`src/rtl/fetch_unit.sv`:
```
// fetch_unit: RV32I instruction-fetch stage. Owns the fetch PC, issues one
//   outstanding request at a time to instruction memory and buffers returned
//   words with their PC in a DEPTH-entry FIFO whose head feeds Decode.
// Latency: a word appears on InstrD the cycle after its imem_rvalid.
// Backpressure: StallD holds the head; when the buffer cannot take the reply
//   of a new request, the request is not raised. A pop does not count as free
//   space in the same cycle.
// Ports:
//   clk, reset             clock, asynchronous active-high reset
//   PCSrcE, PCTargetE      Execute redirect (flush + new fetch PC)
//   StallD                 Decode not accepting the head entry
//   imem_req/addr/gnt      request channel to instruction memory
//   imem_rvalid/rdata      response channel from instruction memory
//   ValidD/InstrD/PCD/PCPlus4D  head entry presented to Decode
module fetch_unit #(
  parameter logic [31:0] RESET_PC = 32'h0000_0000,
  parameter int          DEPTH    = 4
) (
  input  logic        clk,
  input  logic        reset,
  input  logic        PCSrcE,
  input  logic [31:0] PCTargetE,
  input  logic        StallD,
  output logic        imem_req,
  output logic [31:0] imem_addr,
  input  logic        imem_gnt,
  input  logic        imem_rvalid,
  input  logic [31:0] imem_rdata,
  output logic        ValidD,
  output logic [31:0] InstrD,
  output logic [31:0] PCD,
  output logic [31:0] PCPlus4D
);

  localparam int AW = $clog2(DEPTH);
  localparam int CW = AW + 1;

  localparam logic [1:0] S_RUN  = 2'd0;  // nothing outstanding
  localparam logic [1:0] S_WAIT = 2'd1;  // live request awaiting its response
  localparam logic [1:0] S_DROP = 2'd2;  // stale response still to arrive

  localparam logic [CW-1:0] CNT_FULL  = CW'(DEPTH);
  localparam logic [CW-1:0] CNT_ALMOST = CW'(DEPTH - 1);
  localparam logic [CW-1:0] CNT_ONE   = CW'(1);
  localparam logic [AW-1:0] PTR_ONE   = AW'(1);

  logic [1:0]    state_q, state_d;
  logic [31:0]   pc_q, pc_d;          // next address to fetch
  logic [31:0]   req_pc_q, req_pc_d;  // PC of the outstanding request
  logic [CW-1:0] count_q, count_d;
  logic [AW-1:0] rd_ptr_q, rd_ptr_d;
  logic [AW-1:0] wr_ptr_q, wr_ptr_d;

  logic [31:0] instr_mem [DEPTH];
  logic [31:0] pc_mem    [DEPTH];

  logic in_run, in_wait, in_drop;
  logic rsp_live, rsp_stale;
  logic fire, push, pop;

  // The low target bits are architecturally zero for a word-aligned fetch.
  logic unused_tgt_lsb;
  assign unused_tgt_lsb = ^PCTargetE[1:0];

  assign in_run  = (state_q == S_RUN);
  assign in_wait = (state_q == S_WAIT);
  assign in_drop = (state_q == S_DROP);

  assign rsp_live  = in_wait && imem_rvalid;
  assign rsp_stale = in_drop && imem_rvalid;

  // Back-to-back request only when the arriving word and the new one both fit.
  // Gated by reset so the request is low for the whole reset interval.
  assign imem_req = !reset && !PCSrcE &&
                    ((in_run && (count_q < CNT_FULL)) ||
                     (rsp_live && (count_q < CNT_ALMOST)));
  assign imem_addr = pc_q;

  assign fire = imem_req && imem_gnt;
  assign push = rsp_live && !PCSrcE;
  assign pop  = ValidD && !StallD && !PCSrcE;

  always_comb begin
    state_d  = state_q;
    pc_d     = pc_q;
    req_pc_d = req_pc_q;
    count_d  = count_q;
    rd_ptr_d = rd_ptr_q;
    wr_ptr_d = wr_ptr_q;

    if (PCSrcE) begin
      count_d  = '0;
      rd_ptr_d = '0;
      wr_ptr_d = '0;
      pc_d     = {PCTargetE[31:2], 2'b00};
      // A response landing this very cycle is consumed (and dropped) here;
      // otherwise the one still in flight must be swallowed later.
      if ((in_wait || in_drop) && !imem_rvalid) begin
        state_d = S_DROP;
      end else begin
        state_d = S_RUN;
      end
    end else begin
      if (rsp_live || rsp_stale) begin
        state_d = S_RUN;
      end
      if (fire) begin
        pc_d     = pc_q + 32'd4;
        req_pc_d = pc_q;
        state_d  = S_WAIT;
      end
      if (push) begin
        wr_ptr_d = wr_ptr_q + PTR_ONE;
      end
      if (pop) begin
        rd_ptr_d = rd_ptr_q + PTR_ONE;
      end
      case ({push, pop})
        2'b10:   count_d = count_q + CNT_ONE;
        2'b01:   count_d = count_q - CNT_ONE;
        default: count_d = count_q;
      endcase
    end
  end

  always_ff @(posedge clk or posedge reset) begin
    if (reset) begin
      state_q  <= S_RUN;
      pc_q     <= RESET_PC;
      req_pc_q <= RESET_PC;
      count_q  <= '0;
      rd_ptr_q <= '0;
      wr_ptr_q <= '0;
    end else begin
      state_q  <= state_d;
      pc_q     <= pc_d;
      req_pc_q <= req_pc_d;
      count_q  <= count_d;
      rd_ptr_q <= rd_ptr_d;
      wr_ptr_q <= wr_ptr_d;
    end
  end

  // Buffer storage carries no reset; entries are qualified by the count.
  always_ff @(posedge clk) begin
    if (push) begin
      instr_mem[wr_ptr_q] <= imem_rdata;
      pc_mem[wr_ptr_q]    <= req_pc_q;
    end
  end

  assign ValidD   = (count_q != '0);
  assign InstrD   = instr_mem[rd_ptr_q];
  assign PCD      = pc_mem[rd_ptr_q];
  assign PCPlus4D = PCD + 32'd4;

endmodule

```
`config.mk`:
```
export PLATFORM = ihp-sg13g2
export DESIGN_NAME = fetch_unit
export DESIGN_NICKNAME = d
export VERILOG_FILES = /design/src/rtl/fetch_unit.sv
export SDC_FILE = /design/constraint.sdc
export NUM_CORES = 1
export LEC_CHECK = 0
export BUFFER_PORTS_ARGS = -buffer_cell sg13g2_buf_2
export CAP_MARGIN = 20
export CORE_ASPECT_RATIO = 1.25
export CORE_MARGIN = 20
export CORE_UTILIZATION = 58
export CTS_BUF_LIST = sg13g2_buf_16
export DETAILED_ROUTE_END_ITERATION = 10
export GPL_ROUTABILITY_DRIVEN = 0
export GPL_TIMING_DRIVEN = 0
export PLACE_DENSITY = 0.89
export SYNTH_ARGS = -nofsm -noshare
export SYNTH_HDL_FRONTEND = slang
export SYNTH_SLANG_ARGS = --single-unit
```
`constraint.sdc`:
```
create_clock -name clk -period 1.75 [get_ports clk]
set_input_delay 0.0875 -clock clk [delete_from_list [all_inputs] [get_ports clk]]
set_output_delay 0.0875 -clock clk [all_outputs]
set_load 0.02 [all_outputs]
```
==> results of run 1 <==
registers in the layout, indices dropped and copies added, names as in the netlist:
signal	count
count_q	3
imem_addr	30
instr_mem	128
pc_mem	120
rd_ptr_q	2
req_pc_q	30
state_q	2
wr_ptr_q	2
power breakdown:
group	switching, mW	total (mW)	internal (mW)
clock network	2.13	6.21	4.08
logic	2.61	6.06	3.44
registers	0.491	11.5	11.0
total	5.23	23.8	18.5
layout make-up:
type	count	area, um^2	area share (%)
Buffer	83	945	2.70
Sequential cell	317	15500	44.4
Clock buffer	49	2220	6.35
Timing Repair Buffer	338	3940	11.2
Clock inverter	1	10.9	0.0311
Inverter	22	120	0.342
Multi-Input combinational cell	646	10400	29.7
Tie cell	254	1840	5.26
repair_timing:
| item | 4_1_cts | 5_1_grt |
|---|---|---|
| setup buffers | 52 | 27 |
| cloned | 0 | 0 |
| resized for setup | 130 | 51 |
| hold endpoints to repair | 6 | 0 |
| endpoints found under the setup margin | 292 | 245 |
| pin swaps | 19 | 12 |
| hold buffers | 6 | 0 |
cell usage in the layout, fill, tap and decap left out, drive strengths merged:
| cell type | count |
|---|---|
| nor2 | 32 |
| xnor2 | 25 |
| or3 | 2 |
| nand4 | 14 |
| nor4 | 8 |
| a21o | 6 |
| mux4 | 62 |
| and4 | 9 |
| a221oi | 3 |
| xor2 | 14 |
| nor3 | 10 |
| nor2b | 10 |
| dlygate4sd3 | 6 |
| dfrbpq | 317 |
| inv | 23 |
| nand2b | 15 |
| o21ai | 36 |
| buf | 464 |
| a21oi | 13 |
| nand3b | 1 |
| mux2 | 268 |
| a22oi | 14 |
| and3 | 8 |
| tiehi | 248 |
| nand3 | 20 |
| or2 | 1 |
| nand2 | 64 |
| tielo | 6 |
| and2 | 11 |
tightest hold or removal path, stage by stage:
cell	delay, ns
buf_2	0.06
a21oi_1	0.06
nand2_1	0.03
logic make-up after synthesis:
kind of cell | count (synthesis) | synth area share [%]
buffers and inverters | 111 | 3.38
AND/OR/NAND/NOR | 205 | 6.85
flip-flops | 317 | 58.0
multiplexers | 330 | 27.0
XOR/XNOR | 39 | 2.11
AO/OA/AOI/OAI | 72 | 2.67
other | 2 | 0.0542
layer usage:
layer | vias up | share of wire [%] | wire, um
Metal1 | 5220 | - | -
Metal2 | 5092 | 54 | 31600
Metal3 | 403 | 39 | 22800
Metal4 | 4 | 6.3 | 3670
Metal5 | - | 0.015 | 9
stage by stage:
step / instances / utilization [%]
final: 1710 / 77.8
after global routing: 1710 / 77.8
after CTS: 1689 / 76.4
after detailed placement: 1584 / 68.5
after global placement: 1518 / 67.4
after floorplan: 1328 / -
worst paths after layout:
kind | from | endpoint | slack [ns] | cells after the start
setup / recovery | rd_ptr_q[0] | PCPlus4D[21] | -0.46 | 12
hold / removal | PCTargetE[5] | imem_addr[5] | 0.04 | 3
max in group asynchronous | reset | req_pc_q[6] | 0.70 | 6
min in group asynchronous | reset | req_pc_q[15] | 0.27 | 3
hold reg to reg | instr_mem[1][31] | instr_mem[1][31] | 0.31 | 1
setup reg to reg | state_q[1] | imem_addr[7] | 0.09 | 10
==> out/metrics.cfg, run 1 <==
[run_status]
status = finished, violations left
violations = setup timing

[place]
place_ws_ns = -1.72
dpl.hpwl_um = 40600
dpl_cell_area_um2 = 30800
io_buffers = 190

[global_route]
grt_max_degree = 9
overflow = 0
top_usage_layer = Metal2
grt_usage_pct = 11.2
antenna_found_initial = 0
grt_pass1_vias = 11100
grt_pass1_wl_um = 84400
grt_use_metal3_pct = 15.5
metal4_usage_pct = 0.984
use_metal2_pct = 30.4

[worst_setup_path]
crit_path_cell_trace = buf_16 -> buf_1 -> buf_16 -> mux4_1 -> buf_2 -> nand4_1 -> nor4_2 -> buf_8 -> and3_2 -> nand3_1 -> xnor2_1 -> buf_2
cpPeakStageDelay_ns = 0.24
worstPathArrival_ns = 2.12
slowest_stage = mux4_1
start_kind = flop
required_ns = 1.66
worst-setup-path-type = flop to output port
crit_buf_inv = 6
worstSetupEndpointType = output port
crit_path_max_fanout = 4
cp_top_family = buffers and inverters

[detailed_routing]
drc_errors = 0
vias = 10700
drtIter0Drc = 601
routed_wirelength_um = 58100
wl_per_cell_um = 34.0
firstDrtPassIters = 5
ant_nets = 0
vias_per_cell = 6.27

[worst_hold_path]
min_path_type = input pin to flop

[timing]
setup_slack_ns = -0.456
maxSlewViolCount = 0
finalCritPeriodShare_pct = 126
worst-slew-pin-transition_ns = 0.294
slew_headroom_pct = 88.3
maxClockFrequency_mhz = 453
period_minus_slack_ns = 2.21
hold_slack_ns = 0.0362
setup_viol = 59
rsz0062_at_grt = yes
hold_violations = 0
clock_skew_ns = 0.00576
tns_ns = -13.71
fanout_violations = 0

[synthesis]
ys_ff_latch = 317
syn_area_um2 = 26800
synth_common_cells = dfrbpq_1 (317), mux2_1 (268), buf_1 (75)
seq_area_frac_synth_pct = 58.0
avgSynthCellArea_um2 = 24.9
synth_area_leaders = dfrbpq_1 (58%), mux2_1 (18%), mux4_1 (8.8%)
synth_top_cell_by_area = dfrbpq_1
synth_cell_types = 33
synth_top_area_share_pct = 58.0
yosysMostFrequentCell = dfrbpq_1
synth_cells = 1076
synth_ff_type = dfrbpq_1
ys.warnings.count = 1

[finish]
finalInstanceArea_um2 = 35000
fillers = 1496
diodes = 0
drive_gt1_share_pct = 21.2
area_growth_pct = 30.7
nets = 1781

[floorplan]
core_um2 = 45000
nWellTaps = 0
die-height_um = 280
num_rows = 62
initial_utilization_pct = 59.5
die_area_um2 = 65100
die_w_um = 232
io_pins = 200

[pwr]
power_mw = 23.8
peakVddDrop_mv = 11.0
p_per_area_nw_per_um2 = 679
p_leak_nw = 957

[clock_network]
htreeDepth = 3
insertion_delay_ns = 0.26
clock_sinks = 317
cts_max_path_buffers = 3
cts_tree = done
cts_buffers = 49
root_buffer = buf_16
clk_pin_slew_ns = 0.02

[run]
maxCapViolCount = 0

Power figures use the tool's default switching activity.
==> run 2: changes to the inputs <==
Settings changed: ABC_AREA set to 1, PLACE_DENSITY 0.89 to 0.88, SETUP_SLACK_MARGIN set to 0.05.
==> out/metrics.cfg, run 2 <==
[detailed_routing]
drtIter0Drc = 1987  ; +230%
firstDrtPassIters = 5  ; unchanged
drc_errors = 0  ; unchanged
wl_per_cell_um = 36.3  ; +6.8%
routed_wirelength_um = 91800  ; +58%
vias = 17500  ; +63%
vias_per_cell = 6.91  ; +10%
ant_nets = 0  ; unchanged

[synthesis]
ys.warnings.count = 1  ; unchanged
synth_top_area_share_pct = 56.9  ; -1.0 points
avgSynthCellArea_um2 = 15.5  ; -38%
synth_top_cell_by_area = dfrbpq_1
synth_cells = 1761  ; +64%
synth_common_cells = nand2_1 (498), dfrbpq_1 (317), o21ai_1 (309)
seq_area_frac_synth_pct = 56.9  ; -1.0 points
synth_area_leaders = dfrbpq_1 (57%), nand2_1 (13%), o21ai_1 (10%)
syn_area_um2 = 27300  ; +1.8%
ys_ff_latch = 317  ; unchanged
yosysMostFrequentCell = nand2_1
synth_ff_type = dfrbpq_1
synth_cell_types = 30  ; -9.1%

[global_route]
grt_pass1_wl_um = 124000  ; +47%
antenna_found_initial = 0  ; unchanged
grt_usage_pct = 16.3  ; +5.1 points
grt_pass1_vias = 16100  ; +46%
grt_max_degree = 9  ; unchanged
overflow = 0  ; unchanged

[finish]
largest_reg_flops = 128  ; unchanged
nets = 2603  ; +46%
finalNonFillerCells = 2532  ; +48%
final_common_cell = nand2_1
drive_gt1_share_pct = 23.1  ; +1.9 points
layout_common_cells = nand2_1 (456), o21ai_1 (309), dfrbpq_1 (309)
utilization_pct = 83.6  ; +5.8 points
area_growth_pct = 41.1
top_register = instr_mem
reg_top3 = instr_mem x128, pc_mem x120
diodes = 0  ; unchanged

[floorplan]
core_um2 = 46100  ; +2.4%
die-height_um = 283  ; +0.79%
initial_utilization_pct = 59.2  ; -0.31 points
die_area_um2 = 66100  ; +1.6%
num_rows = 63  ; +1.6%
die_w_um = 234  ; +0.76%
io_pins = 200  ; unchanged
nWellTaps = 0  ; unchanged

[timing]
hold_slack_ns = 0.0359  ; -0.000330 ns
finalCritPeriodShare_pct = 171  ; +45 points
fanout_violations = 0  ; unchanged
worst-slew-pin-transition_ns = 0.327  ; +0.0325 ns
maxClockFrequency_mhz = 335  ; -26%
slew_headroom_pct = 87.0  ; -1.3 points
hold_violations = 0  ; unchanged
period_minus_slack_ns = 2.99  ; +0.779 ns
setup_viol = 87  ; +47%
maxSlewViolCount = 0  ; unchanged
setup_slack_ns = -1.24  ; -0.779 ns
rsz0062_at_grt = yes
clock_skew_ns = 0.0103  ; +0.00457 ns

[run_status]
status = finished, violations left
violations = setup timing

[pwr]
switchingPower_mw = 7.82  ; +49%
seqPwrFrac_pct = 46.0  ; -2.4 points
swShare_pct = 28.5  ; +6.4 points
p_per_area_nw_per_um2 = 713  ; +5.1%
intPower_mw = 19.7  ; +6.0%
peakVddDrop_mv = 28.4  ; +160%
p_leak_nw = 873  ; -8.8%
comb_power_share_pct = 30.7  ; +5.2 points
clock_power_share_pct = 23.2  ; -2.9 points

[clock_network]
cts_max_path_buffers = 3  ; unchanged
cts_buffers = 49  ; unchanged
cts_tree = done
htreeDepth = 3  ; unchanged
insertion_delay_ns = 0.27  ; about the same
root_buffer = buf_16
clk_pin_slew_ns = 0.02  ; about the same
clock_sinks = 317  ; unchanged

[worst_setup_path]
worstPathArrival_ns = 2.90  ; +0.78 ns
required_ns = 1.66  ; about the same
worst-setup-path-type = flop to output port
cpPeakStageDelay_ns = 0.21  ; -0.03 ns
crit_buf_inv = 16  ; +10
cp_top_family = buffers and inverters
path_common_cell = buf_1
crit_path_max_fanout = 7  ; +3
slowest_stage = dfrbpq_2
worstSetupEndpointType = output port
start_kind = flop

[place]
dpl.hpwl_um = 49900  ; +23%
io_buffers = 191  ; +0.53%
dp.cells = 2326  ; +47%

[worst_hold_path]
min_path_type = input pin to flop

[run]
maxCapViolCount = 0  ; unchanged

-- run 2: cell types whose count changed after synthesis, sizes merged, moves of 11 or more --
cell	before	now
mux4	62	0
nand2	64	502
a22oi	14	67
mux2	268	0
nor2	32	43
nand2b	15	2
buf	89	122
xor2	14	3
o21ai	36	309
a21oi	13	117
nand3	20	57
inv	22	157
-- run 2: layout make-up --
class                   count  area (um^2)
flip-flops and latches    317        15500
fillers                  1360         7550
clock inverters             1         10.9
repair buffers            470         5690
plain buffers             121         1660
clock buffers              49         2220
inverters                 157          980
tie cells                 254         1840
multi-input cells        1163        10600
-- run 2: final timing paths --
kind	startpoint	to	slack (ns)	depth (start not counted)
setup / recovery	rd_ptr_q[0]	PCPlus4D[16]	-1.24	27
hold / removal	PCTargetE[2]	imem_addr[2]	0.04	2
setup reg to reg	imem_addr[3]	imem_addr[28]	-1.04	19
hold reg to reg	pc_mem[2][17]	pc_mem[2][17]	0.29	2
max in group asynchronous	reset	imem_addr[17]	0.85	6
min in group asynchronous	reset	req_pc_q[5]	0.20	3
-- run 2: worst reg2reg max path, delay by kind of cell, from the launching register on --
kind	cells	stage delay [ns]
AND/OR/NAND/NOR	15	1.96
XOR/XNOR	1	0.12
AO/OA/AOI/OAI	1	0.11
flip-flops	1	0.21
buffers and inverters	2	0.26
-- run 2: kinds of logic after synthesis --
family	after synthesis	synth area share, %
XOR/XNOR	26	1.38
AO/OA/AOI/OAI	495	16.9
flip-flops	317	56.9
AND/OR/NAND/NOR	642	18.1
other	2	0.0532
buffers and inverters	279	6.60
-- run 2: metrics by stage --
step	cell area [um^2]	setup TNS, ns	setup slack (ns)	power [mW]
floorplan	29300	-9.12	-0.640	15.6
global placement	31000	-53.66	-1.01	17.5
detailed placement	31900	-152.06	-2.13	17.9
CTS	37600	-58.03	-1.02	25.8
global route	38500	-69.22	-1.39	28.2
finish	38500	-56.91	-1.24	27.5
-- run 2: layer usage --
| layer | GRT usage [%] | wire length (um) | part of all wire [%] |
|---|---|---|---|
| Metal4 | 4.03 | 15200 | 17 |
| Metal2 | 41.4 | 41400 | 45 |
| Metal5 | 0 | 266 | 0.29 |
| Metal3 | 22.3 | 34900 | 38 |
-- run 2: what timing repair did --
item / CTS / global route
hold buffers: 1 / 0
setup endpoints to repair: 321 / 342
setup buffers: 182 / 81
resized for setup: 312 / 194
pin swaps: 73 / 100
endpoints found under the hold margin: 1 / 0
-- run 2: power by group through the flow --
stage	Combinational (mW)	Sequential [mW]	Clock (mW)
2_1_floorplan	3.24	12.3	0
3_3_place_gp	5.02	12.4	0
3_5_place_dp	5.36	12.5	0
4_1_cts	7.22	12.5	6.17
5_1_grt	8.90	12.7	6.55
6_report	8.44	12.6	6.38
==> run 3: changes to the inputs <==
==> constraint.sdc (replaced) <==
create_clock -name clk -period 1.75 [get_ports clk]
set_input_delay 0.525 -clock clk [delete_from_list [all_inputs] [get_ports clk]]
set_output_delay 0.525 -clock clk [all_outputs]
set_load 0.02 [all_outputs]
==> out/metrics.cfg, run 3 (same netlist as run 2, synthesis figures left out) <==
[timing]
fanout_violations = 0  ; unchanged
period_minus_slack_ns = 3.37  ; +0.383 ns
slew_headroom_pct = 86.9  ; about the same
clock_skew_ns = 0.00554  ; -0.00479 ns
rsz0062_at_grt = yes
worst-slew-pin-transition_ns = 0.329  ; +0.00186 ns
maxSlewViolCount = 0  ; unchanged
setup_viol = 226  ; +160%
setup_slack_ns = -1.62  ; -0.383 ns
finalCritPeriodShare_pct = 192  ; +22 points
hold_violations = 0  ; unchanged
maxClockFrequency_mhz = 297  ; -11%

[worst_setup_path]
start_kind = flop
worstSetupEndpointType = output port
cp_top_family = simple AND/OR/NAND/NOR gates
crit_buf_inv = 7  ; -9
crit_path_cell_trace = buf_8 -> buf_16 -> nand2_2 -> nand3_1 -> nand2_2 -> nor2_2 -> nand4_1 -> buf_2 -> nor3_2 -> buf_1 -> nand4_1 -> buf_4 -> nor3_2 -> nand4_1 -> nor3_2 -> nand4_1 -> nor3_2 -> buf_8 -> nand4_1 -> nand2_1 -> nand2_2 -> buf_8
worstPathArrival_ns = 2.84  ; -0.06 ns
crit_path_max_fanout = 7  ; unchanged
slowest_stage = dfrbpq_2
r2r_cells = 22  ; +3
path_common_cell = nand4_1
required_ns = 1.22  ; -0.44 ns
worst-setup-path-type = flop to output port
r2r_setup_slack_ns = -1.07  ; -0.03 ns
r2r-end = imem_addr[31]
r2r-start = imem_addr[2]
crit_cells = 22  ; -19%
cpPeakStageDelay_ns = 0.21  ; about the same

[clock_network]
cts_buffers = 49  ; unchanged
cts_tree = done
htreeDepth = 3  ; unchanged
insertion_delay_ns = 0.26  ; about the same
clock_sinks = 317  ; unchanged
root_buffer = buf_16
cts_max_path_buffers = 3  ; unchanged
clk_pin_slew_ns = 0.02  ; about the same

[global_route]
grt_pass1_vias = 15900  ; -1.6%
grt_usage_pct = 16.5  ; +0.21 points
antenna_found_initial = 0  ; unchanged
overflow = 0  ; unchanged
grt_pass1_wl_um = 125000  ; +0.89%
grt_max_degree = 9  ; unchanged

[finish]
reg_top3 = instr_mem x128, pc_mem x120
drive_gt1_share_pct = 22.2  ; -0.91 points
diodes = 0  ; unchanged
final_common_cell = nand2_1
nets = 2545  ; -2.2%
top_register = instr_mem
area_growth_pct = 37.1
layout_common_cells = nand2_1 (459), dfrbpq_1 (312), o21ai_1 (309)
largest_reg_flops = 128  ; unchanged
utilization_pct = 81.2  ; -2.4 points

[place]
io_buffers = 191  ; unchanged
dpl.hpwl_um = 52600  ; +5.3%
place_ws_ns = -2.80  ; -0.675 ns

[detailed_routing]
wl_per_cell_um = 35.0  ; -3.5%
firstDrtPassIters = 5  ; unchanged
vias = 16900  ; -3.4%
vias_per_cell = 6.83  ; -1.2%
routed_wirelength_um = 86600  ; -5.8%
drtIter0Drc = 1783  ; -10%
ant_nets = 0  ; unchanged
drc_errors = 0  ; unchanged

[floorplan]
io_pins = 200  ; unchanged
die-height_um = 283  ; unchanged
die_area_um2 = 66100  ; unchanged
nWellTaps = 0  ; unchanged
die_w_um = 234  ; unchanged
initial_utilization_pct = 59.2  ; unchanged
core_um2 = 46100  ; unchanged
num_rows = 63  ; unchanged

[pwr]
p_per_area_nw_per_um2 = 710  ; -0.54%
peakVddDrop_mv = 31.2  ; +9.9%
p_leak_nw = 910  ; +4.2%

[worst_hold_path]
min_from = instr_mem[0][9]
min_path_type = flop to flop
whs_path_depth = 2  ; unchanged
min_to = instr_mem[0][9]

[run]
maxCapViolCount = 0  ; unchanged

[run_status]
status = finished, violations left
violations = setup timing

-- run 3: cell count changes in the layout (fill, tap and decap cells not counted), moves of 7 or more --
cell,previous run,this run
a21oi_1,51,66
a21oi_2,66,51
buf_1,239,192
buf_16,84,75
buf_2,218,225
buf_4,30,39
buf_8,68,51
inv_1,126,133
-- run 3: worst max-delay path by stage --
| stage | from | endpoint | slack, ns |
|---|---|---|---|
| after floorplan | rd_ptr_q[0] | PCPlus4D[30] | -0.92 |
| after global placement | rd_ptr_q[1] | PCPlus4D[31] | -1.58 |
| after detailed placement | rd_ptr_q[0] | InstrD[22] | -2.80 |
| final | rd_ptr_q[0] | PCPlus4D[31] | -1.62 |
| after global routing | rd_ptr_q[0] | PCPlus4D[31] | -1.83 |
| after CTS | rd_ptr_q[0] | PCPlus4D[31] | -1.43 |
-- run 3: per-stage QoR --
stage	cells	setup TNS, ns	hold WS (ns)	power, mW	instance area [um^2]
final	2474	-98.28	0.291	26.5	37400
after global routing	2474	-115.95	0.303	27.3	37400
after CTS	2566	-98.99	0.289	25.4	37300
after detailed placement	2327	-308.24	0.281	18.2	32300
after global placement	2204	-135.72	0.277	17.8	31400
after floorplan	2013	-16.03	0.268	15.8	29600
-- run 3: worst min-delay path, cell delays in order (launching register included) --
cell and delay, ns:
dfrbpq_1 0.17, nand2_1 0.04, o21ai_1 0.04
-- run 3: routing by layer --
metal / GRT usage [%] / vias to the layer above / wire (um)
Metal1: - / 7245 / -
Metal2: 44.3 / 7962 / 41100
Metal3: 20.2 / 1642 / 30600
Metal4: 4.80 / 39 / 14600
Metal5: 0 / - / 246
-- run 3: repair_timing --
action / 4_1_cts / 5_1_grt
hold buffers: 0 / 0
resized for setup: 236 / 138
endpoints found under the setup margin: 369 / 350
setup buffers: 189 / 68
pin swaps: 78 / 95
-- run 3: layout make-up --
cell class                 count  area, um^2
buffer                       122        1580
clock buffer                  49        2220
clock inverter                 1        10.9
fill                        1480        8660
inverter                     157         934
multi-input combinational   1163       10500
sequential                   317       15500
tie                          254        1840
timing repair buffer         411        4810
-- run 3: where the power goes --
part	switching [mW]	internal, mW	total, mW
registers	0.691	11.8	12.5
logic	4.50	3.20	7.70
clock network	2.22	4.08	6.31
